**src/rtl/spm_gen.sv**
```systemverilog
// Serial shift-add multiplier: one multiplier bit per clock, LSB first, exact 2*WIDTH product.
// Define SPM_GEN_ACC_EN to enable accumulating the product into P when acc is latched high.
module spm_gen #(
  parameter int WIDTH = 32
) (
  input  logic               clk,
  input  logic               reset,
  input  logic               start,
  input  logic               signed_mode,
  input  logic               acc,
  input  logic [WIDTH-1:0]   MP,
  input  logic [WIDTH-1:0]   MC,
  output logic [2*WIDTH-1:0] P,
  output logic               busy,
  output logic               done
);

  // state | meaning
  // IDLE  | waiting for start
  // RUN   | consuming one multiplier bit per cycle
  // DONE  | one-cycle result strobe; P just loaded, start accepted here

  localparam int PW = 2 * WIDTH;
  localparam int CW = (WIDTH > 1) ? $clog2(WIDTH) : 1;

  typedef enum logic [1:0] {IDLE, RUN, DONE} state_t;

  state_t          state, state_nxt;
  logic [WIDTH-1:0] mp_sr;
  logic [PW-1:0]   mc_sh;
  logic [PW-1:0]   accum;
  logic [PW-1:0]   term;
  logic [PW-1:0]   accum_nxt;
  logic [PW-1:0]   p_nxt;
  logic [CW-1:0]   cnt;
  logic            sgn_l;
  logic            acc_l;
  logic            load;
  logic            last;

  assign load = start && (state == IDLE || state == DONE);
  assign last = (cnt == '0);

  always_ff @(posedge clk) begin
    if (reset) state <= IDLE;
    else       state <= state_nxt;
  end

  always_comb begin
    state_nxt = state;
    case (state)
      IDLE:    if (start) state_nxt = RUN;
      RUN:     if (last)  state_nxt = DONE;
      DONE:    state_nxt = start ? RUN : IDLE;
      default: state_nxt = IDLE;
    endcase
  end

  always_comb begin
    busy = (state == RUN);
    done = (state == DONE);
  end

  // MSB of a signed multiplier carries weight -2^(WIDTH-1), so the final step subtracts
  always_comb begin
    term      = mp_sr[0] ? mc_sh : '0;
    accum_nxt = (sgn_l && last) ? accum - term : accum + term;
  end

  // cnt counts remaining bits down; terminal count 0 is the multiplier MSB
  always_ff @(posedge clk) begin
    if (reset) begin
      mp_sr <= '0;
      mc_sh <= '0;
      accum <= '0;
      cnt   <= '0;
      sgn_l <= 1'b0;
      acc_l <= 1'b0;
    end else if (load) begin
      mp_sr <= MP;
      mc_sh <= signed_mode ? {{WIDTH{MC[WIDTH-1]}}, MC} : {{WIDTH{1'b0}}, MC};
      accum <= '0;
      cnt   <= CW'(WIDTH - 1);
      sgn_l <= signed_mode;
      acc_l <= acc;
    end else if (state == RUN) begin
      accum <= accum_nxt;
      mp_sr <= mp_sr >> 1;
      mc_sh <= mc_sh << 1;
      cnt   <= cnt - CW'(1);
    end
  end

`ifdef SPM_GEN_ACC_EN
  assign p_nxt = acc_l ? P + accum_nxt : accum_nxt;
`else
  logic unused_acc;
  assign unused_acc = acc_l;
  assign p_nxt      = accum_nxt;
`endif

  always_ff @(posedge clk) begin
    if (reset)                    P <= '0;
    else if (state == RUN && last) P <= p_nxt;
  end

endmodule

```
**config.mk**
```make
export PLATFORM = ihp-sg13g2
export DESIGN_NAME = spm_gen
export DESIGN_NICKNAME = d
export VERILOG_FILES = /design/src/rtl/spm_gen.sv
export SDC_FILE = /design/constraint.sdc
export NUM_CORES = 1
export LEC_CHECK = 0
export ABC_AREA = 1
export BUFFER_PORTS_ARGS = -buffer_cell sg13g2_buf_2
export CAP_MARGIN = 20
export CORE_ASPECT_RATIO = 1.75
export CORE_UTILIZATION = 30
export CTS_BUF_LIST = sg13g2_buf_4 sg13g2_buf_8
export CTS_CLUSTER_SIZE = 6
export DETAILED_ROUTE_END_ITERATION = 12
export GPL_TIMING_DRIVEN = 1
export RECOVER_POWER = 25
export SYNTH_ARGS = -nofsm -noshare
export SYNTH_HDL_FRONTEND = slang
export SYNTH_SLANG_ARGS = --single-unit
```
**constraint.sdc**
```tcl
create_clock -name clk -period 5.3 [get_ports clk]
set_input_delay 0.795 -clock clk [delete_from_list [all_inputs] [get_ports clk]]
set_output_delay 0.795 -clock clk [all_outputs]
set_load 0.01 [all_outputs]
```
==> results of run 1 <==
## path summary, 6_finish.rpt
kind            start     to  slack [ps]  depth (start not counted)
max reg2reg  mp_sr[0]  P[61]         530                         52
min reg2reg      P[0]   P[0]         290                          2
max          mp_sr[0]  P[61]         530                         52
min              P[0]   P[0]         290                          2
## timing repair
item / 4_1_cts / 5_1_grt
setup endpoints to repair: 0 / 10
resized for setup: 0 / 2
setup buffers: 0 / 21
hold endpoints to repair: 0 / 0
## Yosys cell counts (9+ instances only)
cell type,count
nand2_1,353
o21ai_1,267
a21oi_1,232
dfrbpq_1,232
inv_1,165
nor2_1,140
buf_1,111
xnor2_1,64
nand2b_1,52
a221oi_1,48
xor2_1,48
nand3_1,39
nor2b_1,36
nand2_2,24
nor3_1,16
nor2_2,12
nand3b_1,9
## stage by stage
step	hold WS, ps	instances	power [uW]
after CTS	293.8	2357	5325
after global placement	279.1	2307	4096
after detailed placement	285.9	2307	4137
final	291.0	2378	5320
after floorplan	276.9	2138	3789
after global routing	307.8	2378	5620
## final cells by class
class / count / area, um2 / share of cell area [%]
Multi-Input combinational cell: 1389 / 12820 / 42.30
Sequential cell: 232 / 11370 / 37.49
Timing Repair Buffer: 306 / 2348 / 7.745
Tie cell: 232 / 1684 / 5.554
Clock buffer: 49 / 1156 / 3.813
Inverter: 169 / 932.6 / 3.076
Clock inverter: 1 / 7.258 / 0.02394
## sequential cells by signal, summed over array words and instances, names as in the netlist
register	cells
P	64
accum	64
mc_sh	64
mp_sr	32
cnt	5
state	2
sgn_l	1
## kinds of logic after synthesis
family,Yosys count,share of synthesized area (%)
AO/OA/AOI/OAI,562,20.80
XOR/XNOR,112,6.253
buffers and inverters,285,6.951
flip-flops,232,43.72
other,1,0.02792
AND/OR/NAND/NOR,715,22.25
## critical path, delay by kind of cell (launching register included)
kind                      cells  cell delay, ps
and+or+nand+nor              43            3550
buffers and inverters         6             520
xor gates and xnor gates      2             270
DFF                           1             210
AOI/OAI and AO/OA             1              70
## power groups by stage
stage / logic, uW / clock network [uW] / registers (uW)
after floorplan: 1130 / 0 / 2660
after global placement: 1420 / 0 / 2670
after detailed placement: 1460 / 0 / 2680
after CTS: 1470 / 1200 / 2650
after global routing: 1680 / 1280 / 2670
final: 1490 / 1180 / 2650
## routing by layer
metal   up-vias  routed length [um]  track usage (%)
Metal5        -                   0                0
Metal2     5854               32300            18.01
Metal3      297               21050            8.998
Metal4        0                1733           0.1445
Metal1     7186                   -                -
==> results.json, run 1 <==
{
  "netSwitchingFraction_pct": 28.17,
  "fin_crit_sh_pct": 90.08,
  "core_area_mm2": 0.08569,
  "final_cell_mix": "352 x nand2_1, 267 x o21ai_1, 236 x buf_1",
  "p_int_uw": 3817,
  "cp_common_cell": "nand2_1",
  "gp_congestion": 0.4803,
  "fmax_mhz": 209.5,
  "synth.area.top_cells": "dfrbpq_1 44%, nand2_1 9.9%, o21ai_1 9.3%, a21oi_1 8.1%, nor2_1 3.9%",
  "slew_violations": 0,
  "relSlewSlack_pct": 83.19,
  "setup_tns_ps": 0,
  "clk_pin_slew_worst_paths_ps": 30,
  "hold_viol": 0,
  "syn2layout_area_growth_pct": 16.60,
  "clkSinkCount": 232,
  "cts_max_path_buffers": 3,
  "die_area_mm2": 0.1093,
  "die-height_um": 424.4,
  "rows": 102,
  "p_switching_uw": 1499,
  "power_leakage_uw": 3.552,
  "place_ws_ps": 391.4,
  "tapCellCount": 0,
  "tightest_slew_ps": 421.5,
  "grt_pass1_vias": 12837,
  "ys.flop_type": "dfrbpq_1",
  "ys_warn_count": 1,
  "start_util_pct": 30.34,
  "routed_wl_um": 55080,
  "fillers": 5743,
  "powerDensity_mw_per_mm2": 175.5,
  "period_needed_ps": 4774,
  "design_area_mm2": 0.03032,
  "die_x_um": 257.5,
  "grt_pass1_wl_um": 84600,
  "port-buffer-count": 133,
  "cts_tree": "done",
  "yosysTopAreaCell": "dfrbpq_1",
  "numCtsBuffers": 48,
  "ys_types": 32,
  "dp_hpwl_um": 44740,
  "grt-ovfl-total": 0,
  "max_stage_delay_ps": 210,
  "pwr-share-comb_pct": 28.0,
  "grt_max_degree": 9,
  "ir_worst_vdd_uv": 4175,
  "fanout_violations": 0,
  "grt_usage_pct": 6.572,
  "placed_area_mm2": 0.02911,
  "critPathRequiredTime_ps": 5480,
  "drt-wirelength-per-cell_um": 23.16,
  "pwr-share-clk_pct": 22.2,
  "io-pin-count": 135,
  "drc": 0,
  "post_drt_via_cell_ratio": 5.608,
  "sequentialPowerShare_pct": 49.9,
  "crit_path_start_kind": "flip-flop",
  "num_antenna_cells": 0,
  "hold_class": "reg2reg",
  "insertion_delay_ps": 300,
  "postSynthCellCount": 1907,
  "cap_violations": 0,
  "setup_ws_ps": 525.9,
  "ys_seq_area_share_pct": 43.72,
  "h-tree-depth": 3,
  "utilization_pct": 35.38,
  "drt_iter0_drc": 753,
  "crit_path_top_delay_cell": "dfrbpq_1",
  "antenna_found_initial": 0,
  "cts_hold_buf": 0,
  "crit_type": "reg2reg",
  "status": "completed",
  "drive_gt1_share_pct": 7.527,
  "layout.nets": 2447,
  "yosysTopAreaCellShare_pct": 43.72,
  "ant_nets": 0,
  "setup_viol": 0,
  "drt_pass1_iterations": 5,
  "netlist_area_mm2": 0.02600,
  "fin_skew_ps": 11.32,
  "synth-seq-cells": 232,
  "final_common_cell": "nand2_1",
  "end_kind": "flip-flop",
  "vias": 13337,
  "crit_fanout": 5,
  "crit_arrival_ps": 4950,
  "avgSynthCellArea_um2": 13.63,
  "root_buffer": "buf_8"
}
Note: power is estimated with default switching activity, not from simulation.
==> inputs of run 2 (changes only) <==
clock period = 4.3 ns   (was 5.3 ns; I/O delays follow)
==> results.json, run 2 (synthesized netlist as in run 1, its figures left out) <==
{
  "status": "finished with violations",
  "violations": "negative setup slack",
  "gp_congestion": 0.4812,
  "drive_gt1_share_pct": 10.50,
  "ant_nets": 0,
  "cts_tree": "done",
  "place_ws_ps": -108.4,
  "grt_pass1_vias": 13185,
  "numCtsBuffers": 48,
  "drc": 0,
  "die_x_um": 257.5,
  "critPathRequiredTime_ps": 4470,
  "h-tree-depth": 3,
  "port-buffer-count": 133,
  "cap_violations": 0,
  "tightest_slew_ps": 773.3,
  "setup_viol": 6,
  "insertion_delay_ps": 300,
  "antenna_found_initial": 0,
  "drt_pass1_iterations": 5,
  "fillers": 5660,
  "io-pin-count": 135,
  "syn2layout_area_growth_pct": 19.49,
  "hold_viol": 0,
  "tapCellCount": 0,
  "power.total_uw": 6727,
  "dp_hpwl_um": 44410,
  "routed_wl_um": 55770,
  "root_buffer": "buf_8",
  "setup_ws_ps": -54.97,
  "num_antenna_cells": 0,
  "fmax_mhz": 229.6,
  "ir_worst_vdd_uv": 8611,
  "setup_tns_ps": -233.5,
  "crit_path_top_delay_cell": "dfrbpq_2",
  "crit_arrival_ps": 4520,
  "final_common_cell": "nand2_1",
  "slew_violations": 0,
  "start_util_pct": 30.34,
  "max_stage_delay_ps": 220,
  "crit_type": "reg2reg",
  "rows": 102,
  "design_area_mm2": 0.03107,
  "clkSinkCount": 232,
  "clk_pin_slew_worst_paths_ps": 30,
  "post_drt_via_cell_ratio": 5.548,
  "crit_path_start_kind": "flip-flop",
  "powerDensity_mw_per_mm2": 216.5,
  "die-height_um": 424.4,
  "hold_slack_ps": 292.3,
  "fin_crit_sh_pct": 101.3,
  "end_kind": "flip-flop",
  "grt_pass1_wl_um": 86260,
  "final_cell_mix": "313 x nand2_1, 292 x buf_1, 267 x o21ai_1",
  "grt_max_degree": 9,
  "drt_iter0_drc": 750,
  "core_area_mm2": 0.08569,
  "layout.nets": 2507,
  "grt_usage_pct": 6.632,
  "reg_top3": "P: 64 flops, accum: 64 flops, mc_sh: 64 flops",
  "placed_area_mm2": 0.02933,
  "die_area_mm2": 0.1093,
  "hold_class": "reg2reg",
  "fanout_violations": 0,
  "cp_common_cell": "nand2_2",
  "cts_max_path_buffers": 3,
  "crit_fanout": 6,
  "relSlewSlack_pct": 69.16,
  "drt-wirelength-per-cell_um": 22.87,
  "fin_skew_ps": 14.58,
  "grt_setup_unrepaired": "yes",
  "period_needed_ps": 4355,
  "power_leakage_uw": 3.522,
  "grt-ovfl-total": 0,
  "vias": 13526
}
==> run 2: cell types whose count changed in the layout (fill, tap and decap cells not counted), moves of 4 or more <==
cell / delta
a21oi_1: -6
a21oi_2: +6
buf_1: +56
nand2_1: -39
nand2_2: +39
nand2b_1: -4
nand2b_2: +4
nor2_1: -17
nor2_2: +17
==> run 2: what timing repair did <==
item,4_1_cts,5_1_grt
setup endpoints to repair,8,24
gates resized for setup,10,70
setup buffers,14,37
pin swaps,4,43
hold buffers,0,0
==> run 2: layout make-up <==
| type | instances | area [um2] | share of cell area [%] |
|---|---|---|---|
| Sequential cell | 232 | 11370 | 36.59 |
| Clock buffer | 49 | 1156 | 3.720 |
| Tie cell | 232 | 1684 | 5.420 |
| Clock inverter | 1 | 7.258 | 0.02336 |
| Inverter | 169 | 938.0 | 3.020 |
| Multi-Input combinational cell | 1389 | 13110 | 42.20 |
| Timing Repair Buffer | 366 | 2805 | 9.029 |
==> run 2: worst paths after layout <==
kind / startpoint / endpoint / slack [ps] / cells past startpoint
max: mp_sr[0] / P[62] / -50 / 44
min: P[0] / P[0] / 290 / 2
min reg2reg: P[0] / P[0] / 290 / 2
max reg2reg: mp_sr[0] / P[62] / -50 / 44
==> run 2: per-stage QoR <==
| step | instances | utilization (%) |
|---|---|---|
| global route | 2438 | 36.26 |
| finish | 2438 | 36.26 |
| CTS | 2401 | 35.75 |
| detailed placement | 2337 | 34.23 |
| floorplan | 2138 | - |
| global placement | 2337 | 34.23 |
==> run 2: worst max-delay path: cells and delay by family, from the launching register on <==
family          cells  cell delay [ps]
compound gates      1               70
xor+xnor            1              120
buf+inv             3              190
flops               1              220
simple gates       39             3630
==> run 2: where the power goes <==
group          switching (uW)  total (uW)  internal, uW
Combinational            1220        2000           774
Clock                     617        1460           839
Sequential               87.6        3270          3180
==> run 2: per-layer routing <==
layer | wire, um | global-route usage (%)
Metal2 | 33040 | 18.07
Metal4 | 1449 | 0.03124
Metal5 | 2 | 0
Metal3 | 21270 | 9.259
==> inputs of run 3 (changes only) <==
CAP_MARGIN = 15   (was 20)
MAX_ROUTING_LAYER = Metal4   (was not set)
==> results.json, run 3 (synthesized netlist as in run 1, its figures left out) <==
{
  "cp_common_cell": "nand2_2",
  "ant_nets": 0,
  "post_drt_via_cell_ratio": 5.557,
  "cts_max_path_buffers": 3,
  "antenna_found_initial": 0,
  "grt-ovfl-total": 0,
  "power_leakage_uw": 3.522,
  "reg2reg_to": "P[62]",
  "drt_iter0_drc": 705,
  "rrSetupSlack_ps": -70,
  "crit_arrival_ps": 4540,
  "fanout_violations": 0,
  "tightest_slew_ps": 732.4,
  "critPathRequiredTime_ps": 4470,
  "h-tree-depth": 3,
  "hold_viol": 0,
  "routed_wl_um": 55690,
  "period_needed_ps": 4373,
  "die-height_um": 424.4,
  "setup_ws_ps": -73.22,
  "drive_gt1_share_pct": 10.37,
  "clk_pin_slew_worst_paths_ps": 30,
  "powerDensity_mw_per_mm2": 216.5,
  "hold_class": "reg2reg",
  "tapCellCount": 0,
  "hold_slack_ps": 292.3,
  "ir_worst_vdd_uv": 9653,
  "crit_fanout": 6,
  "drc": 0,
  "io-pin-count": 135,
  "vias": 13554,
  "fin_skew_ps": 13.66,
  "place_ws_ps": -108.4,
  "relSlewSlack_pct": 70.79,
  "clkSinkCount": 232,
  "dp_hpwl_um": 44410,
  "stdcell_count": 2439,
  "num_antenna_cells": 0,
  "reg_top3": "P: 64 flops, accum: 64 flops, mc_sh: 64 flops",
  "hold-path-cell-count": 2,
  "syn2layout_area_growth_pct": 19.46,
  "crit-reg2reg-launch": "mp_sr[0]",
  "core_area_mm2": 0.08569,
  "start_util_pct": 30.34,
  "setup_viol": 6,
  "critPathLaunch": "mp_sr[0]",
  "status": "finished with violations",
  "rows": 102,
  "layout.nets": 2508,
  "grt_pass1_vias": 13267,
  "fmax_mhz": 228.7,
  "grt_usage_pct": 9.118,
  "drt-wirelength-per-cell_um": 22.83,
  "gp_congestion": 0.5950,
  "cts_hold_buf": 0,
  "violations": "negative setup slack",
  "numCtsBuffers": 48,
  "final_common_cell": "nand2_1",
  "cts_tree": "done",
  "port-buffer-count": 133,
  "fillers": 5664,
  "insertion_delay_ps": 300,
  "slew_violations": 0,
  "grt_max_degree": 9,
  "dp_cells": 2337,
  "grt_setup_unrepaired": "yes",
  "die_x_um": 257.5,
  "crit_path_start_kind": "flip-flop",
  "crit_type": "reg2reg",
  "end_kind": "flip-flop",
  "reg2regPathDepth": 44,
  "final_cell_mix": "312 x nand2_1, 293 x buf_1, 267 x o21ai_1",
  "grt_pass1_wl_um": 86410,
  "root_buffer": "buf_8",
  "die_area_mm2": 0.1093,
  "drt_pass1_iterations": 5,
  "crit_path_top_delay_cell": "dfrbpq_2",
  "fin_crit_sh_pct": 101.7,
  "max_stage_delay_ps": 220,
  "cap_violations": 0,
  "endpoint": "P[62]"
}
[run 3: changes by cell type in the layout (fill, tap and decap cells not counted)]
cell	before	now
nor3_1	13	14
nand2_2	64	65
nand2_1	313	312
a21oi_2	8	6
a21oi_1	226	228
inv_1	163	164
inv_2	5	4
buf_1	292	293
nor3_2	7	6
[run 3: power breakdown]
part           internal, uW  switching, uW
registers              3180           87.4
logic                   775           1220
clock network           839            612
total                  4800           1920
[run 3: worst min path at each step]
stage	start	endpoint	slack [ps]
after floorplan	sgn_l	sgn_l	280
after global routing	P[0]	P[0]	320
final	P[0]	P[0]	290
after global placement	P[0]	P[0]	280
after CTS	P[0]	P[0]	300
after detailed placement	P[0]	P[0]	290
[run 3: critical path, delay by kind of cell, from the launching register on]
family / cells / cell delay, ps
compound gates: 1 / 70
xor+xnor: 1 / 120
buf+inv: 3 / 190
flops: 1 / 220
simple gates: 39 / 3650
[run 3: what timing repair did]
action,4_1_cts,5_1_grt
resized for setup,10,67
endpoints found under the setup margin,8,24
setup buffers,14,38
pin swaps,4,43
[run 3: cell type report]
cell class / instances / area (um2) / share of cell area (%)
Timing Repair Buffer: 367 / 2812 / 9.055
Sequential cell: 232 / 11370 / 36.60
Tie cell: 232 / 1684 / 5.422
Multi-Input combinational cell: 1389 / 13090 / 42.16
Clock inverter: 1 / 7.258 / 0.02337
Clock buffer: 49 / 1156 / 3.721
Inverter: 169 / 936.2 / 3.015
[run 3: layer usage]
layer   global-route usage (%)  routed length (um)  up-vias
Metal4                 0.08199                1813        0
Metal3                   9.293               21180      305
Metal1                       -                   -     7320
Metal5                       -                   0        -
Metal2                   17.94               32700     5929
[run 3: per-stage QoR]
| stage | total power, uW | instance area [um2] | utilization, % | TNS, ps |
|---|---|---|---|---|
| 2_1_floorplan | 4670 | 27680 | - | 0 |
| 3_3_place_gp | 5091 | 29330 | 34.23 | -96.73 |
| 3_5_place_dp | 5133 | 29330 | 34.23 | -604.0 |
| 4_1_cts | 6632 | 30630 | 35.75 | 0 |
| 5_1_grt | 7091 | 31060 | 36.24 | -6337 |
| 6_report | 6724 | 31060 | 36.24 | -336.9 |
